This run uses the ASAP7 PDK with modified .lib files. The gates' delay, capacitance and power values were changed, so the results differ from those of the original ASAP7. The other PDK files (.lef, .gds, wire RC) are unchanged.

[src/rtl/uart_pkg.sv]
// -----------------------------------------------------------------------------
// uart_pkg
// Shared definitions for the UART transmit path: arbiter state encoding,
// parity mode constants, frame width limits and the config sanitising helpers
// used when a requester's word is captured.
// -----------------------------------------------------------------------------
package uart_pkg;

  typedef enum logic [1:0] {
    UART_ARB_IDLE = 2'd0,
    UART_ARB_HOLD = 2'd1,
    UART_ARB_LOAD = 2'd2
  } uart_arb_state_e;

  localparam logic [1:0] UART_PARITY_NONE = 2'd0;
  localparam logic [1:0] UART_PARITY_ODD  = 2'd1;
  localparam logic [1:0] UART_PARITY_EVEN = 2'd2;

  localparam logic [3:0] UART_WIDTH_DEFAULT = 4'd8;
  localparam logic [3:0] UART_WIDTH_MIN     = 4'd5;
  localparam logic [3:0] UART_WIDTH_MAX     = 4'd9;

  // Widths the transmitter cannot frame fall back to the default width.
  function automatic logic [3:0] uart_clamp_width(input logic [3:0] width);
    return (width < UART_WIDTH_MIN || width > UART_WIDTH_MAX) ? UART_WIDTH_DEFAULT : width;
  endfunction

  // Parity code 3 is unassigned and is treated as "no parity".
  function automatic logic [1:0] uart_clamp_parity(input logic [1:0] parity);
    return (parity == 2'd3) ? UART_PARITY_NONE : parity;
  endfunction

endpackage

[src/rtl/uart_rr_pick.sv]
// -----------------------------------------------------------------------------
// uart_rr_pick
// Combinational round-robin picker: returns the first set bit of `valid`
// found by searching upward from position `start`, wrapping modulo N.
// Ports:
//   valid  [N]      candidate requesters
//   start  [PTR_W]  first position examined (must be < N)
//   onehot [N]      one-hot winner, all zero when nothing is valid
//   index  [PTR_W]  winner index, 0 when nothing is valid
//   any             at least one candidate was valid
// -----------------------------------------------------------------------------
module uart_rr_pick #(
  parameter int N     = 4,
  parameter int PTR_W = (N > 1) ? $clog2(N) : 1
) (
  input  logic [N-1:0]     valid,
  input  logic [PTR_W-1:0] start,
  output logic [N-1:0]     onehot,
  output logic [PTR_W-1:0] index,
  output logic             any
);

  int pos;

  always_comb begin
    // NOTE: every signal assigned here gets a default first, so no path through
    // the loop leaves one unassigned and no latch is inferred.
    onehot = '0;
    index  = '0;
    any    = 1'b0;
    pos    = 0;
    for (int k = 0; k < N; k++) begin
      // start < N and k < N, so a single subtraction performs the wrap.
      pos = int'(start) + k;
      if (pos >= N) pos = pos - N;
      if (!any && valid[pos]) begin
        any         = 1'b1;
        onehot[pos] = 1'b1;
        index       = PTR_W'(pos);
      end
    end
  end

endmodule

[src/rtl/uart_tx_arbiter.sv]
// -----------------------------------------------------------------------------
// uart_tx_arbiter
// Shares one uart_tx among N requesters by round-robin. The winning word is
// staged with its requester's frame config (width clamped to 5..9, parity
// code 3 mapped to none) and offered to the transmitter with a 4-phase
// tx_req_load / tx_ack_load handshake.
//
// Ports:
//   reset, clock              async active-low reset, rising-edge clock
//   req_valid/req_ready [N]   per-requester word handshake (ready is one-hot)
//   req_bits  [N*16]          packed words, slice i = [16i+15:16i]
//   cfg_width [N*4]           per-requester data width
//   cfg_parity[N*2]           per-requester parity mode
//   tx_req_load               transmitter ready for its next word (level)
//   tx_ack_load               staged word is valid and loaded
//   tx_bits/tx_width/tx_parity staged word and its frame config
//   grant_id  [PTR_W]         requester owning the staged word
//   busy                      a word is staged or being handed over
//
// Build option: define UART_TX_ARB_LOCK_EN to add the req_lock[N] input, which
// lets the last-granted requester keep the grant for multi-word messages.
// -----------------------------------------------------------------------------
module uart_tx_arbiter
  import uart_pkg::*;
#(
  parameter int N     = 4,
  parameter int PTR_W = (N > 1) ? $clog2(N) : 1
) (
  input  logic             reset,
  input  logic             clock,
`ifdef UART_TX_ARB_LOCK_EN
  input  logic [N-1:0]     req_lock,
`endif
  input  logic [N-1:0]     req_valid,
  output logic [N-1:0]     req_ready,
  input  logic [N*16-1:0]  req_bits,
  input  logic [N*4-1:0]   cfg_width,
  input  logic [N*2-1:0]   cfg_parity,
  input  logic             tx_req_load,
  output logic             tx_ack_load,
  output logic [15:0]      tx_bits,
  output logic [3:0]       tx_width,
  output logic [1:0]       tx_parity,
  output logic [PTR_W-1:0] grant_id,
  output logic             busy
);

  uart_arb_state_e  state_q;
  logic [PTR_W-1:0] last_q;

  logic [N-1:0]     pick_valid;
  logic [PTR_W-1:0] pick_start;
  logic [N-1:0]     pick_onehot;
  logic [PTR_W-1:0] pick_index;
  logic             pick_any;

  logic [15:0]      win_bits;
  logic [3:0]       win_width;
  logic [1:0]       win_parity;

  // Candidate set and search origin: normally everyone, starting after the
  // previous winner; a held lock narrows the set to the previous winner alone.
  always_comb begin
    pick_valid = req_valid;
    pick_start = (int'(last_q) == N - 1) ? '0 : last_q + PTR_W'(1);
`ifdef UART_TX_ARB_LOCK_EN
    if (req_lock[last_q]) begin
      pick_valid         = '0;
      pick_valid[last_q] = req_valid[last_q];
      pick_start         = last_q;
    end
`endif
  end

  uart_rr_pick #(
    .N     (N),
    .PTR_W (PTR_W)
  ) u_pick (
    .valid  (pick_valid),
    .start  (pick_start),
    .onehot (pick_onehot),
    .index  (pick_index),
    .any    (pick_any)
  );

  // Winner's word and sanitised frame config, selected by index.
  always_comb begin
    win_bits   = req_bits[int'(pick_index)*16 +: 16];
    win_width  = uart_clamp_width(cfg_width[int'(pick_index)*4 +: 4]);
    win_parity = uart_clamp_parity(cfg_parity[int'(pick_index)*2 +: 2]);
  end

  // Ready is gated by reset as well so nothing is offered while reset is held.
  assign req_ready = (reset && state_q == UART_ARB_IDLE) ? pick_onehot : '0;
  assign busy      = (state_q != UART_ARB_IDLE);

  // NOTE: all state below is updated with non-blocking assignments so every
  // register samples the pre-edge values, independent of statement order.
  always_ff @(posedge clock or negedge reset) begin
    if (!reset) begin
      state_q     <= UART_ARB_IDLE;
      last_q      <= PTR_W'(N - 1);
      tx_ack_load <= 1'b0;
      tx_bits     <= '0;
      tx_width    <= UART_WIDTH_DEFAULT;
      tx_parity   <= UART_PARITY_NONE;
      grant_id    <= '0;
    end else begin
      case (state_q)
        UART_ARB_IDLE: begin
          if (pick_any) begin
            tx_bits   <= win_bits;
            tx_width  <= win_width;
            tx_parity <= win_parity;
            grant_id  <= pick_index;
            last_q    <= pick_index;
            state_q   <= UART_ARB_HOLD;
          end
        end
        UART_ARB_HOLD: begin
          if (tx_req_load) begin
            tx_ack_load <= 1'b1;
            state_q     <= UART_ARB_LOAD;
          end
        end
        UART_ARB_LOAD: begin
          // Ack is held until the transmitter withdraws its request.
          if (!tx_req_load) begin
            tx_ack_load <= 1'b0;
            state_q     <= UART_ARB_IDLE;
          end
        end
        default: begin
          tx_ack_load <= 1'b0;
          state_q     <= UART_ARB_IDLE;
        end
      endcase
    end
  end

endmodule

[config.mk]
export PLATFORM = asap7
export DESIGN_NAME = uart_tx_arbiter
export DESIGN_NICKNAME = d
export VERILOG_FILES = /design/src/rtl/uart_pkg.sv /design/src/rtl/uart_rr_pick.sv /design/src/rtl/uart_tx_arbiter.sv
export SDC_FILE = /design/constraint.sdc
export NUM_CORES = 1
export LEC_CHECK = 0
export BC_NLDM_LIB_FILES = /design/modified/asap7sc7p5t_AO_RVT_FF_nldm_211120.lib /design/modified/asap7sc7p5t_INVBUF_RVT_FF_nldm_220122.lib /design/modified/asap7sc7p5t_OA_RVT_FF_nldm_211120.lib /design/modified/asap7sc7p5t_SIMPLE_RVT_FF_nldm_211120.lib /design/modified/asap7sc7p5t_SEQ_RVT_FF_nldm_220123.lib
export BUFFER_PORTS_ARGS = -buffer_cell BUFx2_ASAP7_75t_R
export CORE_ASPECT_RATIO = 0.6
export CORE_UTILIZATION = 45
export CORNER = BC
export CTS_CLUSTER_DIAMETER = 50
export DETAILED_ROUTE_END_ITERATION = 10
export PLACE_DENSITY = 0.88
export REMOVE_ABC_BUFFERS = 1
export SETUP_SLACK_MARGIN = 30.0
export SKIP_LAST_GASP = 1
export SLEW_MARGIN = 10
export SYNTH_ARGS = -nofsm -noshare
export SYNTH_HDL_FRONTEND = slang
export SYNTH_SLANG_ARGS = --single-unit
[constraint.sdc]
# times in ps, capacitances in fF
create_clock -name clock -period 200 [get_ports clock]
set_input_delay 20 -clock clock [delete_from_list [all_inputs] [get_ports clock]]
set_output_delay 20 -clock clock [all_outputs]
set_load 1 [all_outputs]
[asap7_excerpts/config.mk]
# Excerpt of asap7/config.mk
# The design's config.mk overrides what is set with ?=.
export DONT_USE_CELLS          = *x1p*_ASAP7* *xp*_ASAP7*
export DONT_USE_CELLS          += SDF* ICG*
export IO_PLACER_H             ?= M4
export IO_PLACER_V             ?= M5
export MIN_ROUTING_LAYER       ?= M2
export MIN_CLK_ROUTING_LAYER   ?= M4
export MAX_ROUTING_LAYER       ?= M7
[asap7_excerpts/tech.lef]
# Excerpt of asap7/lef/asap7_tech_1x_201209.lef
LAYER M1
  TYPE ROUTING ;
  DIRECTION VERTICAL ;
  PITCH 0.036 ;
  WIDTH 0.018 ;
END M1
LAYER M2
  TYPE ROUTING ;
  DIRECTION HORIZONTAL ;
  WIDTH 0.018 ;
  PITCH 0.045 0.036 ;
END M2
LAYER M3
  TYPE ROUTING ;
  DIRECTION VERTICAL ;
  PITCH 0.036 ;
  WIDTH 0.018 ;
END M3
LAYER M4
  TYPE ROUTING ;
  DIRECTION HORIZONTAL ;
  PITCH 0.048 ;
  WIDTH 0.024 ;
END M4
LAYER M5
  TYPE ROUTING ;
  DIRECTION VERTICAL ;
  PITCH 0.048 ;
  WIDTH 0.024 ;
END M5
LAYER M6
  TYPE ROUTING ;
  DIRECTION HORIZONTAL ;
  PITCH 0.064 ;
  WIDTH 0.032 ;
END M6
LAYER M7
  TYPE ROUTING ;
  DIRECTION VERTICAL ;
  PITCH 0.064 ;
  WIDTH 0.032 ;
  TYPE ROUTING ;
  DIRECTION VERTICAL ;
END M7
# Excerpt of asap7/lef/asap7sc7p5t_28_R_1x_220121a.lef
SITE asap7sc7p5t
  CLASS CORE ;
  SIZE 0.054 BY 0.270 ;
END asap7sc7p5t
[asap7_excerpts/setRC.tcl]
# Excerpt of asap7/setRC.tcl
# Resistance in kohm and capacitance in fF, per um of wire. Final timing uses extracted values instead.
set_layer_rc -layer M2 -resistance 4.62311E-02 -capacitance 1.84542E-01
set_layer_rc -layer M3 -resistance 3.63251E-02 -capacitance 1.53955E-01
set_layer_rc -layer M4 -resistance 2.03083E-02 -capacitance 1.89434E-01
set_layer_rc -layer M5 -resistance 1.93005E-02 -capacitance 1.71593E-01
set_layer_rc -layer M6 -resistance 1.18619E-02 -capacitance 1.76146E-01
set_layer_rc -layer M7 -resistance 1.25311E-02 -capacitance 1.47030E-01
set_wire_rc -signal -resistance 3.23151E-02 -capacitance 1.73323E-01
set_wire_rc -clock -resistance 5.13971E-02 -capacitance 1.44549E-01
[asap7_excerpts/modified/cells.lib]
/* modified .lib (not the original values) */
/* Excerpt of the modified library that the flow read. It holds, for a selection of cell families,
   the type with the most total area after synthesis of the first run. It also covers part of the
   worst setup path after synthesis of the first run. Some of that path's arcs have their delay
   table, with only the index points near the path's slews and loads. Of an arc's conditions, only
   those that set its delay on the path are kept. The other tables are samples, cut to their first
   index points. Units and nominal conditions, the same in each file, are given once. Other cells,
   attributes and tables are omitted. */
/* /design/modified/asap7sc7p5t_AO_RVT_FF_nldm_211120.lib (modified) */
library (asap7sc7p5t_AO_RVT_FF_nldm_211120) {
  delay_model : table_lookup;
  capacitive_load_unit (1,ff);
  leakage_power_unit : "1pW";
  time_unit : "1ps";
  voltage_unit : "1V";
  nom_voltage : 0.77;
  lu_table_template (delay_template_7x7_x1) {
    variable_1 : input_net_transition;
    variable_2 : total_output_net_capacitance;
  }
  power_lut_template (power_template_7x7_x1) {
    variable_1 : input_transition_time;
    variable_2 : total_output_net_capacitance;
  }
  cell (AO21x1_ASAP7_75t_R) {
    area : 0.08748;
    leakage_power () {
      value : 75.4539;
    }
    pin (Y) {
      direction : output;
      function : "(A1 * A2) + (B)";
      internal_power () {
        related_pin : "B";
        when : "(!A1 * !A2)";
        rise_power (power_template_7x7_x1) {
          index_1 ("5, 10");
          index_2 ("0.72, 1.44, 2.88");
          values ( \
            "0.154458, 0.161725, 0.168026", \
            "0.147042, 0.153021, 0.159543" \
          );
        }
      }
    }
    pin (A1) {
      direction : input;
      capacitance : 0.489806;
    }
    pin (A2) {
      direction : input;
      capacitance : 0.500997;
    }
    pin (B) {
      direction : input;
      capacitance : 0.501226;
    }
  }
  cell (AOI21x1_ASAP7_75t_R) {
    area : 0.11664;
    pin (Y) {
      direction : output;
      function : "(!A1 * !B) + (!A2 * !B)";
      timing () {
        related_pin : "B";
        timing_sense : negative_unate;
        timing_type : combinational;
        when : "(A1 * !A2)";
        cell_rise (delay_template_7x7_x1) {
          index_1 ("5, 10, 20");
          index_2 ("0.36, 0.72");
          values ( \
            "3.8177, 4.39306", \
            "4.66902, 5.24586", \
            "5.8678, 6.63769" \
          );
        }
      }
    }
    pin (A1) {
      direction : input;
      capacitance : 0.979434;
    }
    pin (A2) {
      direction : input;
      capacitance : 0.860918;
    }
    pin (B) {
      direction : input;
      capacitance : 0.98088;
    }
  }
}
/* /design/modified/asap7sc7p5t_INVBUF_RVT_FF_nldm_220122.lib (modified) */
library (asap7sc7p5t_INVBUF_RVT_FF_nldm_211120) {
  lu_table_template (delay_template_7x7_x1) {
    variable_1 : input_net_transition;
    variable_2 : total_output_net_capacitance;
  }
  cell (BUFx2_ASAP7_75t_R) {
    area : 0.0729;
    leakage_power () {
      value : 122.64;
    }
    pin (Y) {
      direction : output;
      function : "A";
    }
    pin (A) {
      direction : input;
      capacitance : 0.611665;
    }
  }
  cell (BUFx6f_ASAP7_75t_R) {
    area : 0.1458;
    pin (Y) {
      direction : output;
      function : "A";
      timing () {
        related_pin : "A";
        timing_sense : positive_unate;
        timing_type : combinational;
        cell_fall (delay_template_7x7_x1) {
          index_1 ("5, 10, 20");
          index_2 ("2.88, 5.76, 11.52");
          values ( \
            "11.6621, 13.293, 16.0337", \
            "13.3651, 14.9841, 17.745", \
            "16.4406, 18.0847, 20.795" \
          );
        }
      }
    }
    pin (A) {
      direction : input;
      capacitance : 1.41315;
    }
  }
  cell (INVx1_ASAP7_75t_R) {
    area : 0.04374;
    leakage_power () {
      value : 41.4226;
    }
    pin (Y) {
      direction : output;
      function : "!A";
      timing () {
        related_pin : "A";
        timing_sense : negative_unate;
        timing_type : combinational;
        cell_rise (delay_template_7x7_x1) {
          index_1 ("5, 10, 20");
          index_2 ("0.72, 1.44");
          values ( \
            "2.88291, 3.9791", \
            "3.70332, 4.91255", \
            "4.86435, 6.47058" \
          );
        }
      }
    }
    pin (A) {
      direction : input;
      capacitance : 0.772599;
    }
  }
}
/* /design/modified/asap7sc7p5t_OA_RVT_FF_nldm_211120.lib (modified) */
library (asap7sc7p5t_OA_RVT_FF_nldm_211120) {
  lu_table_template (delay_template_7x7_x1) {
    variable_1 : input_net_transition;
    variable_2 : total_output_net_capacitance;
  }
  cell (OA211x2_ASAP7_75t_R) {
    area : 0.11664;
    leakage_power () {
      value : 106.574;
    }
    pin (Y) {
      direction : output;
      function : "(A1 * B * C) + (A2 * B * C)";
    }
    pin (A1) {
      direction : input;
      capacitance : 0.427521;
    }
    pin (A2) {
      direction : input;
      capacitance : 0.450631;
    }
    pin (B) {
      direction : input;
      capacitance : 0.345243;
    }
    pin (C) {
      direction : input;
      capacitance : 0.353336;
    }
  }
  cell (OA221x2_ASAP7_75t_R) {
    area : 0.23328;
    pin (Y) {
      direction : output;
      function : "(A1 * B1 * C) + (A1 * B2 * C) + (A2 * B1 * C) + (A2 * B2 * C)";
      timing () {
        related_pin : "A2";
        timing_sense : positive_unate;
        timing_type : combinational;
        when : "(!A1 * B1 * B2 * C)";
        cell_fall (delay_template_7x7_x1) {
          index_1 ("5, 10, 20");
          index_2 ("1.44, 2.88, 5.76");
          values ( \
            "23.2443, 25.6835, 29.601", \
            "24.3405, 26.7911, 30.6985", \
            "26.8217, 29.265, 33.1999" \
          );
        }
      }
    }
    pin (A1) {
      direction : input;
      capacitance : 0.759818;
    }
    pin (A2) {
      direction : input;
      capacitance : 0.809758;
    }
    pin (B1) {
      direction : input;
      capacitance : 0.744753;
    }
    pin (B2) {
      direction : input;
      capacitance : 0.797094;
    }
    pin (C) {
      direction : input;
      capacitance : 0.778623;
    }
  }
}
/* /design/modified/asap7sc7p5t_SIMPLE_RVT_FF_nldm_211120.lib (modified) */
library (asap7sc7p5t_SIMPLE_RVT_FF_nldm_250407) {
  lu_table_template (delay_template_7x7) {
    variable_1 : input_net_transition;
    variable_2 : total_output_net_capacitance;
  }
  power_lut_template (power_template_7x7) {
    variable_1 : input_transition_time;
    variable_2 : total_output_net_capacitance;
  }
  cell (AND3x1_ASAP7_75t_R) {
    area : 0.08748;
    cell_leakage_power : 87.0511;
    leakage_power () {
      value : 87.0511;
    }
    pin (Y) {
      direction : output;
      function : "(A * B * C)";
      timing () {
        related_pin : "A";
        timing_sense : positive_unate;
        timing_type : combinational;
        cell_rise (delay_template_7x7) {
          index_1 ("5, 10");
          index_2 ("0.72, 1.44, 2.88");
          values ( \
            "12.1861, 14.1667, 17.5486", \
            "13.1577, 15.1272, 18.5039" \
          );
        }
      }
      internal_power () {
        related_pin : "C";
        rise_power (power_template_7x7) {
          index_1 ("5, 10, 20");
          index_2 ("0.72, 1.44, 2.88");
          values ( \
            "0.543187, 0.557939, 0.575739", \
            "0.52717, 0.541763, 0.559619", \
            "0.51231, 0.521856, 0.537762" \
          );
        }
      }
    }
    pin (A) {
      direction : input;
      capacitance : 0.607589;
    }
    pin (B) {
      direction : input;
      capacitance : 0.569576;
    }
    pin (C) {
      direction : input;
      capacitance : 0.600238;
    }
  }
  cell (NAND2x1_ASAP7_75t_R) {
    area : 0.08748;
    cell_leakage_power : 97.1203;
    leakage_power () {
      value : 97.1203;
    }
    pin (Y) {
      direction : output;
      function : "(!A) + (!B)";
      timing () {
        related_pin : "A";
        timing_sense : negative_unate;
        timing_type : combinational;
        cell_rise (delay_template_7x7) {
          index_1 ("5, 10, 20");
          index_2 ("0.72, 1.44");
          values ( \
            "4.88561, 6.14704", \
            "5.91821, 7.18717", \
            "7.74541, 9.25527" \
          );
        }
      }
    }
    pin (A) {
      direction : input;
      capacitance : 1.1653;
    }
    pin (B) {
      direction : input;
      capacitance : 1.16699;
    }
  }
  cell (NOR2x1_ASAP7_75t_R) {
    area : 0.08748;
    cell_leakage_power : 36.2396;
    leakage_power () {
      value : 36.2396;
    }
    pin (Y) {
      direction : output;
      function : "(!A * !B)";
      timing () {
        related_pin : "A";
        timing_sense : negative_unate;
        timing_type : combinational;
        cell_rise (delay_template_7x7) {
          index_1 ("5, 10, 20");
          index_2 ("0.72, 1.44, 2.88");
          values ( \
            "4.53052, 5.7919, 8.25898", \
            "5.3443, 6.64594, 9.12536", \
            "6.39271, 7.94462, 10.6997" \
          );
        }
      }
    }
    pin (A) {
      direction : input;
      capacitance : 0.91513;
    }
    pin (B) {
      direction : input;
      capacitance : 0.92752;
    }
  }
  cell (OR2x2_ASAP7_75t_R) {
    area : 0.08748;
    cell_leakage_power : 168.742;
    leakage_power () {
      value : 168.742;
    }
    pin (Y) {
      direction : output;
      function : "(A) + (B)";
    }
    pin (A) {
      direction : input;
      capacitance : 0.654496;
    }
    pin (B) {
      direction : input;
      capacitance : 0.652128;
    }
  }
  cell (OR3x1_ASAP7_75t_R) {
    area : 0.08748;
    pin (Y) {
      direction : output;
      function : "(A) + (B) + (C)";
      timing () {
        related_pin : "C";
        timing_sense : positive_unate;
        timing_type : combinational;
        cell_fall (delay_template_7x7) {
          index_1 ("5, 10, 20");
          index_2 ("1.44, 2.88");
          values ( \
            "20.9763, 24.98", \
            "21.8067, 25.8094", \
            "23.3961, 27.4007" \
          );
        }
      }
    }
    pin (A) {
      direction : input;
      capacitance : 0.745212;
    }
    pin (B) {
      direction : input;
      capacitance : 0.699033;
    }
    pin (C) {
      direction : input;
      capacitance : 0.736746;
    }
  }
  cell (TIEHIx1_ASAP7_75t_R) {
    area : 0.04374;
    cell_leakage_power : 1.08971;
    leakage_power () {
      value : 1.08971;
    }
    pin (H) {
      direction : output;
      function : "1";
    }
  }
  cell (XOR2x2_ASAP7_75t_R) {
    area : 0.16038;
    cell_leakage_power : 239.734;
    leakage_power () {
      value : 239.734;
    }
    pin (Y) {
      direction : output;
      function : "(A * !B) + (!A * B)";
      timing () {
        related_pin : "A";
        timing_sense : non_unate;
        timing_type : combinational;
        cell_rise (delay_template_7x7) {
          index_1 ("5, 10, 20");
          index_2 ("1.44, 2.88, 5.76");
          values ( \
            "24.175, 26.8806, 31.4864", \
            "25.7107, 28.4206, 33.0254", \
            "28.3813, 31.0935, 35.7012" \
          );
        }
      }
    }
    pin (A) {
      direction : input;
      capacitance : 0.975909;
    }
    pin (B) {
      direction : input;
      capacitance : 1.06011;
    }
  }
}
/* /design/modified/asap7sc7p5t_SEQ_RVT_FF_nldm_220123.lib (modified) */
library (asap7sc7p5t_SEQ_RVT_FF_nldm_220123) {
  lu_table_template (delay_template_7x7) {
    variable_1 : input_net_transition;
    variable_2 : total_output_net_capacitance;
  }
  power_lut_template (passive_power_template_7x1) {
    variable_1 : input_transition_time;
  }
  cell (DFFASRHQNx1_ASAP7_75t_R) {
    area : 0.37908;
    leakage_power () {
      value : 165.884;
    }
    pin (QN) {
      direction : output;
      function : "IQN";
      timing () {
        related_pin : "CLK";
        timing_sense : non_unate;
        timing_type : rising_edge;
        cell_fall (delay_template_7x7) {
          index_1 ("5, 10, 20");
          index_2 ("0.72, 1.44");
          values ( \
            "35.4267, 39.2275", \
            "36.913, 40.7186", \
            "39.6311, 43.4307" \
          );
        }
      }
    }
    pin (CLK) {
      direction : input;
      capacitance : 0.477994;
      internal_power () {
        when : "(!D * !RESETN * !SETN * !QN)";
        rise_power (passive_power_template_7x1) {
          index_1 ("5, 10, 20");
          values ( \
            "0.52182, 0.51427, 0.506956" \
          );
        }
      }
    }
    pin (D) {
      direction : input;
      capacitance : 0.592258;
    }
    pin (RESETN) {
      direction : input;
      capacitance : 0.762764;
    }
    pin (SETN) {
      direction : input;
      capacitance : 1.10624;
    }
    ff (IQN,IQNN) {
      clear : "!SETN";
      clocked_on : "CLK";
      next_state : "!D";
      preset : "!RESETN";
    }
  }
}
# results with the modified .lib
The excerpt's cells in the synthesized netlist of the first run
{"lib_cell": "DFFASRHQNx1", "n": 29, "area_um2": 10.993}
{"lib_cell": "AO21x1", "n": 49, "area_um2": 4.287}
{"lib_cell": "AND3x1", "n": 41, "area_um2": 3.587}
{"lib_cell": "BUFx2", "n": 35, "area_um2": 2.552}
{"lib_cell": "INVx1", "n": 33, "area_um2": 1.443}
{"lib_cell": "OA211x2", "n": 10, "area_um2": 1.166}
{"lib_cell": "AOI21x1", "n": 8, "area_um2": 0.933}
{"lib_cell": "NAND2x1", "n": 8, "area_um2": 0.700}
{"lib_cell": "BUFx6f", "n": 3, "area_um2": 0.437}
{"lib_cell": "OR2x2", "n": 5, "area_um2": 0.437}
{"lib_cell": "NOR2x1", "n": 3, "area_um2": 0.262}
{"lib_cell": "OA221x2", "n": 1, "area_um2": 0.233}
{"lib_cell": "OR3x1", "n": 2, "area_um2": 0.175}
{"lib_cell": "XOR2x2", "n": 1, "area_um2": 0.160}
{"lib_cell": "TIEHIx1", "n": 1, "area_um2": 0.044}
{"lib_cell": "types not in the excerpt (17)", "n": 75, "area_um2": 9.010}
{"lib_cell": "total", "n": 304, "area_um2": 36.421}

Slew, load and delay along the worst setup path after synthesis of the first run
OpenSTA, ideal clock, no wires.
{"block": "synth_launch", "kind": "flip-flop to flip-flop", "launch_clock_arrival_ps": 0.0}
{"lib_cell": "DFFASRHQNx1", "arc": "CLK to QN", "edge_in_out": "rise to fall", "input_slew_ps": 0.0, "output_load_fF": 1.41, "cell_delay_ps": 37.6}
{"lib_cell": "BUFx6f", "arc": "A to Y", "edge_in_out": "fall to fall", "input_slew_ps": 18.3, "output_load_fF": 7.50, "cell_delay_ps": 18.4}
{"lib_cell": "OA211x2", "arc": "C to Y", "edge_in_out": "fall to fall", "input_slew_ps": 10.0, "output_load_fF": 1.41, "cell_delay_ps": 24.9}
{"lib_cell": "BUFx6f", "arc": "A to Y", "edge_in_out": "fall to fall", "input_slew_ps": 9.7, "output_load_fF": 3.61, "cell_delay_ps": 13.7}
{"lib_cell": "OR3x1", "arc": "C to Y", "edge_in_out": "fall to fall", "input_slew_ps": 6.5, "output_load_fF": 2.02, "cell_delay_ps": 22.8}
{"lib_cell": "BUFx6f", "arc": "A to Y", "edge_in_out": "fall to fall", "input_slew_ps": 14.0, "output_load_fF": 5.52, "cell_delay_ps": 16.1}
{"lib_cell": "AO21x1", "arc": "A2 to Y", "edge_in_out": "fall to fall", "input_slew_ps": 8.2, "output_load_fF": 1.65, "cell_delay_ps": 9.9}
{"lib_cell": "OA221x2", "arc": "A2 to Y", "edge_in_out": "fall to fall", "input_slew_ps": 6.7, "output_load_fF": 1.58, "cell_delay_ps": 23.9}
{"lib_cell": "OA211x2", "arc": "B to Y", "edge_in_out": "fall to fall", "input_slew_ps": 9.1, "output_load_fF": 1.48, "cell_delay_ps": 23.4}
{"lib_cell": "AOI21x1", "arc": "B to Y", "edge_in_out": "fall to rise", "input_slew_ps": 9.9, "output_load_fF": 0.59, "cell_delay_ps": 5.0}
{"block": "synth_path_end", "arrival_time_ps": 195.7, "required_time_ps": 185.8, "slack_ps": -9.9}

# results with the modified .lib
==> results of run 1 <==
==> logic make-up after synthesis <==
logic type	synth area share, %
AOI/OAI and AO/OA	32.9
and+or+nand+nor	22.9
buffers and inverters	13.5
DFF	30.2
xor gates and xnor gates	0.440
other	0.120
==> per-stage QoR <==
stage	setup WS [ps]	hold slack [ps]	power, mW	std cells
3_5_place_dp	0.386	34.7	1.97	476
2_1_floorplan	-38.2	-5.02	1.59	290
3_3_place_gp	4.53	33.8	1.95	476
5_1_grt	-3.08	0.240	2.41	512
6_report	-0.0772	-1.42	2.35	512
4_1_cts	4.01	0.242	2.30	509
==> layout make-up <==
| cell class | count | area, µm² | share of cell area (%) |
|---|---|---|---|
| clock buffer | 7 | 0.758 | 1.51 |
| inverter | 34 | 1.53 | 3.06 |
| multi-input combinational | 200 | 21.2 | 42.4 |
| sequential | 29 | 11.0 | 22.0 |
| tap | 50 | 1.46 | 2.91 |
| tie | 29 | 1.27 | 2.53 |
| timing repair buffer | 163 | 12.8 | 25.6 |
==> cells in the final DEF (no fill, tap or decap), types with 2 or more instances in the layout <==
cell type and n:
AND2x2_ASAP7_75t_R 17, OR2x2_ASAP7_75t_R 4, AOI221x1_ASAP7_75t_R 4, TIEHIx1_ASAP7_75t_R 29, AO221x1_ASAP7_75t_R 18, NOR2x1_ASAP7_75t_R 2
OAI21x1_ASAP7_75t_R 5, BUFx4_ASAP7_75t_R 5, AND3x4_ASAP7_75t_R 2, OA22x2_ASAP7_75t_R 2, AO21x2_ASAP7_75t_R 2, DFFASRHQNx1_ASAP7_75t_R 29
INVx1_ASAP7_75t_R 32, AO21x1_ASAP7_75t_R 48, AND3x1_ASAP7_75t_R 40, AND4x1_ASAP7_75t_R 10, OA21x2_ASAP7_75t_R 4, BUFx2_ASAP7_75t_R 135
AOI21x1_ASAP7_75t_R 8, BUFx6f_ASAP7_75t_R 9, OR4x1_ASAP7_75t_R 4, OA211x2_ASAP7_75t_R 10, BUFx3_ASAP7_75t_R 20, NAND2x1_ASAP7_75t_R 7
==> where the power goes <==
part | leakage [nW] | switching, mW | internal [mW]
clock | 0.812 | 0.0714 | 0.117
combinational | 29.8 | 0.584 | 0.948
sequential | 2.89 | 0.0633 | 0.569
==> critical path, stage by stage, from the launching register on <==
cell and delay [ps]:
DFFASRHQNx1_ASAP7_75t_R 51, BUFx6f_ASAP7_75t_R 18, NAND2x1_ASAP7_75t_R 4, AO32x1_ASAP7_75t_R 17
OR3x2_ASAP7_75t_R 28, AO21x1_ASAP7_75t_R 11, OA221x2_ASAP7_75t_R 25, OA211x2_ASAP7_75t_R 25
AOI21x1_ASAP7_75t_R 6
==> registers in the layout (all words and copies together) (netlist names) <==
| register | flops |
|---|---|
| state_q | 2 |
| tx_bits | 16 |
| tx_width | 4 |
| tx_parity | 2 |
| grant_id | 2 |
| last_q | 2 |
| tx_ack_load | 1 |
==> timing repair <==
action,4_1_cts,5_1_grt
setup buffers,9,3
resized for setup,20,3
hold endpoints to repair,13,0
endpoints found under the setup margin,28,28
gates cloned,5,0
hold buffers,12,0
pin swaps,14,4
==> worst max path at each step <==
stage | from | end | slack [ps]
2_1_floorplan | last_q[0] | tx_width[3] | -38
3_3_place_gp | last_q[1] | tx_bits[1] | 5
3_5_place_dp | last_q[1] | tx_width[0] | 0.4
4_1_cts | last_q[0] | tx_width[3] | 4
5_1_grt | last_q[0] | tx_width[3] | -3
6_report | last_q[0] | tx_width[3] | -0.08
==> routing by layer <==
layer / vias to the layer above / wire length (µm) / track usage, %
M6: 0 / 0 / 0
M7: - / 0 / 0
M3: 362 / 455 / 18.7
M4: 68 / 193 / 5.00
M5: 0 / 55 / 3.44
M1: 1364 / - / -
M2: 1855 / 384 / 25.6
==> flow_summary.json, run 1 <==
{
  "result_of_the_run": "finished with violations",
  "failed_checks": "negative hold slack, negative setup slack",
  "timing.rr.end": "tx_width[3]",
  "antenna_violating_nets_post_route": 0,
  "post-dp-hpwl_um": 783,
  "crit_required_ps": 227,
  "routedWlPerCell_um": 2.13,
  "final_layout_size_suffix_gt1_share_pct": 48.1,
  "fp.dieArea_um2": 122,
  "die_height_um": 8.97,
  "core_region_area_um2": 78.0,
  "area_growth_pct": 37.5,
  "max_cap_viol_count": 0,
  "rrSetupSlack_ps": -0.08,
  "crit_path_start_kind": "register",
  "synth_sequential_area_ratio_pct": 30.2,
  "tritoncts": "built",
  "most_instantiated_library_cell_after_synthesis": "AO21x1_ASAP7_75t_R",
  "top_cells_by_count_synth": "49 x AO21x1_ASAP7_75t_R, 41 x AND3x1_ASAP7_75t_R, 35 x BUFx2_ASAP7_75t_R",
  "clkLatencyLatePin_ps": 40,
  "hold_path.class": "in2async",
  "r2r_start": "last_q[0]",
  "diodes": 0,
  "tns_ps": -0.0772,
  "timing.final.ws_setup_ps": -0.0772,
  "total_leakage_power_nw": 33.5,
  "first_global_vias": 3323,
  "detailed_place.area_um2": 46.0,
  "grt_max_degree": 30,
  "fraction_of_registers_with_async_set_or_reset_after_synthesis_pct": 100,
  "htreeDepth": 2,
  "vdd_drop_max_mv": 10.9,
  "hold_violation_count_in_the_final_report": 3,
  "critPathKind": "reg2reg",
  "cts-root-to-sink-buffers": 2,
  "cts_made_buffers": 5,
  "cts_root_buf": "BUFx4_ASAP7_75t_R",
  "finalNetCount": 557,
  "drt-vias-per-instance": 7.13,
  "first_pass_iters": 5,
  "yosys.cell_types.count": 32,
  "clkSlewWorstSetupHoldPaths_ps": 14,
  "worst-endpoint-arrival_ps": 227,
  "fin_worst_hold_slack_ps": -1.42,
  "postSynthCellCount": 304,
  "utilization_pct": 64.2,
  "port-buffer-count": 124,
  "cellPowerDensity_nw_per_um2": 47000,
  "globalRouteOverflowTotal": 0,
  "final_area_um2": 50.1,
  "reg2regPathDepth": 8,
  "actual_transition_at_the_worst_max_transition_pin_ps": 69.9,
  "clock_sinks": 29,
  "timing.critical_path.to_type": "register",
  "max_freq_mhz": 5000,
  "drc_marker_count_from_the_first_detailed_route_iteration": 103,
  "synthFlopType": "DFFASRHQNx1_ASAP7_75t_R",
  "drt_drc_violations_left": 0,
  "report.final.slew_viol_count": 0,
  "synth-seq-cells": 29,
  "std_cell_rows": 25,
  "gp_congestion": 0.575,
  "period_minus_slack_ps": 200,
  "fill_cells": 402,
  "grt_setup_unrepaired": "true",
  "cells_taking_the_most_area_after_synthesis": "DFFASRHQNx1_ASAP7_75t_R 30%, AO21x1_ASAP7_75t_R 12%, AND3x1_ASAP7_75t_R 9.8%",
  "grt_util_all_layers_pct": 10.7,
  "layout_worst_path_cycle_share_pct": 100,
  "initial_cell_density_of_the_core_pct": 46.7,
  "grt_pass1_wl_um": 1630,
  "timing.clock.skew_ps": 1.84,
  "timing.max_slew.rel_slack_pct": 78.2,
  "number_of_placed_i_o_pins": 125,
  "synthesis.area_um2": 36.4,
  "synthesis.area_per_instance_um2": 0.120,
  "timing.final.setup_violations": 1,
  "via_count": 3649,
  "synth_top_cell_by_area": "DFFASRHQNx1_ASAP7_75t_R",
  "synth-warning-count": 1,
  "routed_wirelength_um": 1090,
  "floorplan.die.width_um": 13.6,
  "worstPathMaxFanout": 5,
  "yosys.area.top_type_share_pct": 30.2
}
(Power assumes the default switching activity.)
==> inputs of run 2 (changes only) <==
CELL_PAD_IN_SITES_DETAIL_PLACEMENT = 1   (was default)
CELL_PAD_IN_SITES_GLOBAL_PLACEMENT = 1   (was default)
CORE_UTILIZATION = 33   (was 45)
# results with the modified .lib
==> flow_summary.json, run 2 (synthesis gave the netlist of run 1 again) <==
{
  "result_of_the_run": "finished, final reports clean",
  "die_height_um": 10.1,
  "vdd_drop_max_mv": 8.27,
  "top_register": "tx_bits",
  "crit_required_ps": 230,
  "drc_marker_count_from_the_first_detailed_route_iteration": 98,
  "first_global_vias": 3703,
  "area_growth_pct": 41.5,
  "routedWlPerCell_um": 2.23,
  "grt_setup_unrepaired": "true",
  "std_cell_rows": 29,
  "core_region_area_um2": 106,
  "gp_congestion": 0.600,
  "dp.cells": 486,
  "stdcell_count": 538,
  "clkLatencyLatePin_ps": 41,
  "switching_share_pct": 30.0,
  "power.clock.fraction_pct": 10.5,
  "port-buffer-count": 124,
  "drt_drc_violations_left": 0,
  "most_common_library_cell_in_the_layout_ignoring_fill_and_taps": "BUFx2_ASAP7_75t_R",
  "worstPathMaxFanout": 6,
  "detailed_place.area_um2": 46.4,
  "actual_transition_at_the_worst_max_transition_pin_ps": 70.1,
  "cts-root-to-sink-buffers": 2,
  "drt-vias-per-instance": 7.03,
  "timing.critical_path.to_type": "register",
  "timing.max_slew.rel_slack_pct": 78.1,
  "utilization_pct": 48.8,
  "report.final.slew_viol_count": 0,
  "hold_violation_count_in_the_final_report": 0,
  "final_area_um2": 51.5,
  "number_of_placed_i_o_pins": 125,
  "clock_sinks": 29,
  "critPathKind": "reg2reg",
  "timing.final.setup_violations": 0,
  "intPower_mw": 1.69,
  "period_minus_slack_ps": 196,
  "htreeDepth": 2,
  "wl_m4_um": 166,
  "grt_pass1_wl_um": 1840,
  "crit_path_start_kind": "register",
  "cts_root_buf": "BUFx4_ASAP7_75t_R",
  "mostFrequentLayoutCells": "148 x BUFx2_ASAP7_75t_R, 49 x AO21x1_ASAP7_75t_R, 40 x AND3x1_ASAP7_75t_R, 32 x INVx1_ASAP7_75t_R",
  "first_pass_iters": 3,
  "grt_util_all_layers_pct": 9.26,
  "timing.clock.skew_ps": 2.74,
  "via_count": 3780,
  "reg.largest.list": "tx_bits (16), tx_width (4)",
  "max_freq_mhz": 5110,
  "fp.dieArea_um2": 158,
  "floorplan.die.width_um": 15.6,
  "wl_m3_um": 510,
  "totalPowerFinal_mw": 2.41,
  "largest_reg_flops": 16,
  "initial_cell_density_of_the_core_pct": 34.5,
  "diodes": 0,
  "total_leakage_power_nw": 34.7,
  "post-dp-hpwl_um": 885,
  "slowest_stage": "DFFASRHQNx1_ASAP7_75t_R",
  "max_cap_viol_count": 0,
  "layout_worst_path_cycle_share_pct": 97.9,
  "globalRouteOverflowTotal": 0,
  "crit_path_cell_trace": "OR2x2 > NOR2x1 > OR3x2 > AO21x1 > OA221x2 > OA211x2 > AOI21x1",
  "sequentialPowerShare_pct": 25.6,
  "finalNetCount": 574,
  "power.switching_mw": 0.724,
  "cts_made_buffers": 5,
  "tritoncts": "built",
  "worst-endpoint-arrival_ps": 226,
  "worst_path_largest_cell_delay_ps": 54,
  "final_layout_size_suffix_gt1_share_pct": 49.6,
  "antenna_violating_nets_post_route": 0,
  "clkSlewWorstSetupHoldPaths_ps": 16,
  "share_comb_of_total_power_pct": 63.9,
  "critical_path.n_buffers_inverters": 0,
  "grt_max_degree": 30,
  "fill_cells": 797,
  "hold_path.class": "in2reg",
  "cellPowerDensity_nw_per_um2": 46800,
  "timing.critical_path.max_delay_family": "compound AO/OA/AOI/OAI gates",
  "routed_wirelength_um": 1200,
  "wirelength_m2_um": 468
}
[run 2: cell types whose count changed in the layout (fill, tap and decap cells not counted), sizes merged]
cell / change
AND3: -1
BUF: +18
INV: +1
[run 2: final timing paths]
check	from	endpoint	slack, ps	depth (start not counted)
setup / recovery	last_q[1]	tx_width[3]	4	7
hold / removal	req_bits[23]	tx_bits[7]	1	4
setup reg to reg	last_q[1]	tx_width[3]	4	7
hold reg to reg	grant_id[0]	grant_id[0]	35	1
max in group asynchronous	reset	tx_width[3]	155	3
min in group asynchronous	reset	tx_ack_load	8	3
[run 2: per-stage QoR]
stage | setup TNS [ps] | hold WS, ps | setup slack, ps
detailed placement | 0 | 34.6 | 4.24
global route | 0 | 0.327 | 2.79
finish | 0 | 1.16 | 4.29
global placement | 0 | 33.8 | 7.48
floorplan | -257 | -5.02 | -38.2
CTS | 0 | 0.0638 | 7.87
[run 2: tightest hold or removal path, delay by kind of cell]
| kind | cells | cell delay (ps) |
|---|---|---|
| buf+inv | 1 | 10 |
| compound gates | 2 | 16 |
| simple gates | 1 | 8 |
[run 2: power groups by stage]
| stage | registers [mW] | logic [mW] | clock network (mW) |
|---|---|---|---|
| floorplan | 0.642 | 0.949 | 0 |
| global placement | 0.637 | 1.34 | 0 |
| detailed placement | 0.640 | 1.36 | 0 |
| CTS | 0.617 | 1.52 | 0.254 |
| global route | 0.621 | 1.60 | 0.262 |
| finish | 0.617 | 1.54 | 0.252 |
[run 2: timing repair]
item / CTS / global route
endpoints found under the hold margin: 22 / 2
pin swaps: 6 / 3
setup buffers: 10 / 2
resized for setup: 14 / 3
endpoints found under the setup margin: 28 / 28
cloned: 4 / 0
hold buffers: 26 / 2
[run 2: final cells by class]
type	count	area, µm²	area share (%)
Timing Repair Buffer	181	14.1	27.3
Tap cell	58	1.69	3.28
Inverter	34	1.52	2.94
Sequential cell	29	11.0	21.3
Multi-Input combinational cell	199	21.0	40.7
Tie cell	29	1.27	2.46
Clock inverter	1	0.0729	0.141
Clock buffer	7	0.977	1.90
[run 2: routing by layer]
metal  up-vias  global-route usage, %  part of all wire (%)
M7           -                      0                     0
M6           0                      0                     0
M5           0                   2.67                   4.7
M4          70                   5.05                    14
M3         289                   17.3                    42
M2        2024                   20.3                    39
M1        1397                      -                     -
==> inputs of run 3 (changes only) <==
CELL_PAD_IN_SITES_DETAIL_PLACEMENT = default   (was 1)
CELL_PAD_IN_SITES_GLOBAL_PLACEMENT = default   (was 1)
CORE_ASPECT_RATIO = 2   (was 0.6)
CORE_UTILIZATION = 45   (was 33)
# results with the modified .lib
==> flow_summary.json, run 3 (synthesis gave the netlist of run 1 again) <==
{
  "post-dp-hpwl_um": 809,
  "cts_root_buf": "BUFx4_ASAP7_75t_R",
  "worst-endpoint-arrival_ps": 224,
  "gp_congestion": 0.506,
  "drt_drc_violations_left": 0,
  "vdd_drop_max_mv": 9.17,
  "mostFrequentLayoutCells": "136 x BUFx2_ASAP7_75t_R, 48 x AO21x1_ASAP7_75t_R, 40 x AND3x1_ASAP7_75t_R, 33 x INVx1_ASAP7_75t_R",
  "grt_util_all_layers_pct": 10.7,
  "clkSlewWorstSetupHoldPaths_ps": 14,
  "crit_required_ps": 228,
  "diodes": 0,
  "grt.busiest_layer": "M3",
  "grt_pass1_wl_um": 1620,
  "tns_ps": 0,
  "via_count": 3612,
  "total_leakage_power_nw": 33.2,
  "std_cell_rows": 46,
  "core_region_area_um2": 78.5,
  "final_area_um2": 51.0,
  "timing.critical_path.to_type": "register",
  "r2r_start": "last_q[1]",
  "port-buffer-count": 124,
  "globalRouteOverflowTotal": 0,
  "drt-vias-per-instance": 6.50,
  "cellPowerDensity_nw_per_um2": 45000,
  "top_register": "tx_bits",
  "gr-usage-m2_pct": 16.3,
  "report.final.slew_viol_count": 0,
  "most_common_library_cell_in_the_layout_ignoring_fill_and_taps": "BUFx2_ASAP7_75t_R",
  "cts-root-to-sink-buffers": 2,
  "grt_max_degree": 30,
  "clock_sinks": 29,
  "detailed_place.area_um2": 47.5,
  "global_route.usage.m3_pct": 25.1,
  "floorplan.die.width_um": 8.36,
  "worst_hold_path_depth": 5,
  "max_cap_viol_count": 0,
  "layout_worst_path_cycle_share_pct": 97.9,
  "rrSetupSlack_ps": 4,
  "m4_usage_pct": 2.99,
  "max_freq_mhz": 5110,
  "critPathKind": "reg2reg",
  "worst_hold_path.endpoint": "tx_parity[0]",
  "clkLatencyLatePin_ps": 39,
  "actual_transition_at_the_worst_max_transition_pin_ps": 64.1,
  "finalNetCount": 559,
  "worstPathMaxFanout": 6,
  "hold_path.class": "in2reg",
  "hold_violation_count_in_the_final_report": 0,
  "number_of_placed_i_o_pins": 125,
  "crit_path_start_kind": "register",
  "final_layout_size_suffix_gt1_share_pct": 48.1,
  "routed_wirelength_um": 1080,
  "reg.largest.list": "tx_bits (16), tx_width (4)",
  "die_height_um": 14.7,
  "tritoncts": "built",
  "htreeDepth": 2,
  "grt_setup_unrepaired": "true",
  "period_minus_slack_ps": 196,
  "routedWlPerCell_um": 1.93,
  "drc_marker_count_from_the_first_detailed_route_iteration": 72,
  "timing.clock.skew_ps": 1.65,
  "cts_made_buffers": 5,
  "timing.max_slew.rel_slack_pct": 80.0,
  "area_growth_pct": 40.2,
  "antenna_violating_nets_post_route": 0,
  "result_of_the_run": "finished, final reports clean",
  "reg2regPathDepth": 7,
  "initial_cell_density_of_the_core_pct": 46.4,
  "first_pass_iters": 4,
  "startpoint_of_the_lowest_slack_hold_path": "cfg_parity[2]",
  "first_global_vias": 3729,
  "fp.dieArea_um2": 123,
  "timing.rr.end": "tx_width[3]",
  "largest_reg_flops": 16,
  "fill_cells": 401,
  "totalPowerFinal_mw": 2.30,
  "timing.final.setup_violations": 0
}
[run 3: critical path, stage by stage (launching register included)]
cell                     delay (ps)
DFFASRHQNx1_ASAP7_75t_R          52
OR2x2_ASAP7_75t_R                24
NOR2x2_ASAP7_75t_R                8
OR3x2_ASAP7_75t_R                31
AO21x1_ASAP7_75t_R               12
OA221x2_ASAP7_75t_R              25
OA211x2_ASAP7_75t_R              24
AOI21x1_ASAP7_75t_R               5
[run 3: stage by stage]
step / worst slack [ps] / hold slack [ps] / std cells / utilization [%]
2_1_floorplan: -38.2 / -5.02 / 290 / -
3_3_place_gp: 1.86 / 34.0 / 520 / 60.5
3_5_place_dp: -0.761 / 34.6 / 520 / 60.5
4_1_cts: 5.00 / 0.0524 / 553 / 64.5
5_1_grt: 0.565 / 0.314 / 556 / 65.1
6_report: 4.12 / 1.04 / 556 / 65.1
[run 3: per-layer routing]
| layer | routed length [µm] | vias up |
|---|---|---|
| M1 | - | 1365 |
| M2 | 269 | 1861 |
| M3 | 588 | 284 |
| M4 | 93 | 102 |
| M5 | 124 | 0 |
| M6 | 0 | 0 |
| M7 | 0 | - |
[run 3: report_power, final]
group,leakage [nW],internal (mW),switching (mW)
Clock,0.812,0.117,0.0694
Sequential,2.89,0.569,0.0484
Combinational,29.5,0.919,0.577
[run 3: how the worst max path moves through the flow]
stage | from | cells past startpoint | endpoint | slack (ps)
final | last_q[1] | 7 | tx_width[3] | 4
after global placement | last_q[0] | 9 | tx_bits[4] | 2
after CTS | last_q[0] | 8 | tx_width[3] | 5
after floorplan | last_q[0] | 6 | tx_width[3] | -38
after global routing | last_q[0] | 8 | tx_width[3] | 0.6
after detailed placement | last_q[0] | 9 | tx_bits[4] | -0.8
[run 3: final cells by class]
| type | count | area (µm²) | share of cell area (%) |
|---|---|---|---|
| clock buffers | 7 | 0.758 | 1.49 |
| flip-flops and latches | 29 | 11.0 | 21.5 |
| tie cells | 29 | 1.27 | 2.49 |
| repair buffers | 166 | 12.9 | 25.3 |
| well taps | 92 | 2.68 | 5.26 |
| multi-input cells | 199 | 20.9 | 41.0 |
| inverters | 34 | 1.50 | 2.94 |
[run 3: timing repair]
action,4_1_cts,5_1_grt
pin swaps,10,3
gates cloned,3,0
endpoints found under the setup margin,28,29
gates resized for setup,9,3
hold buffers,13,1
setup buffers,10,2
hold endpoints to repair,14,1
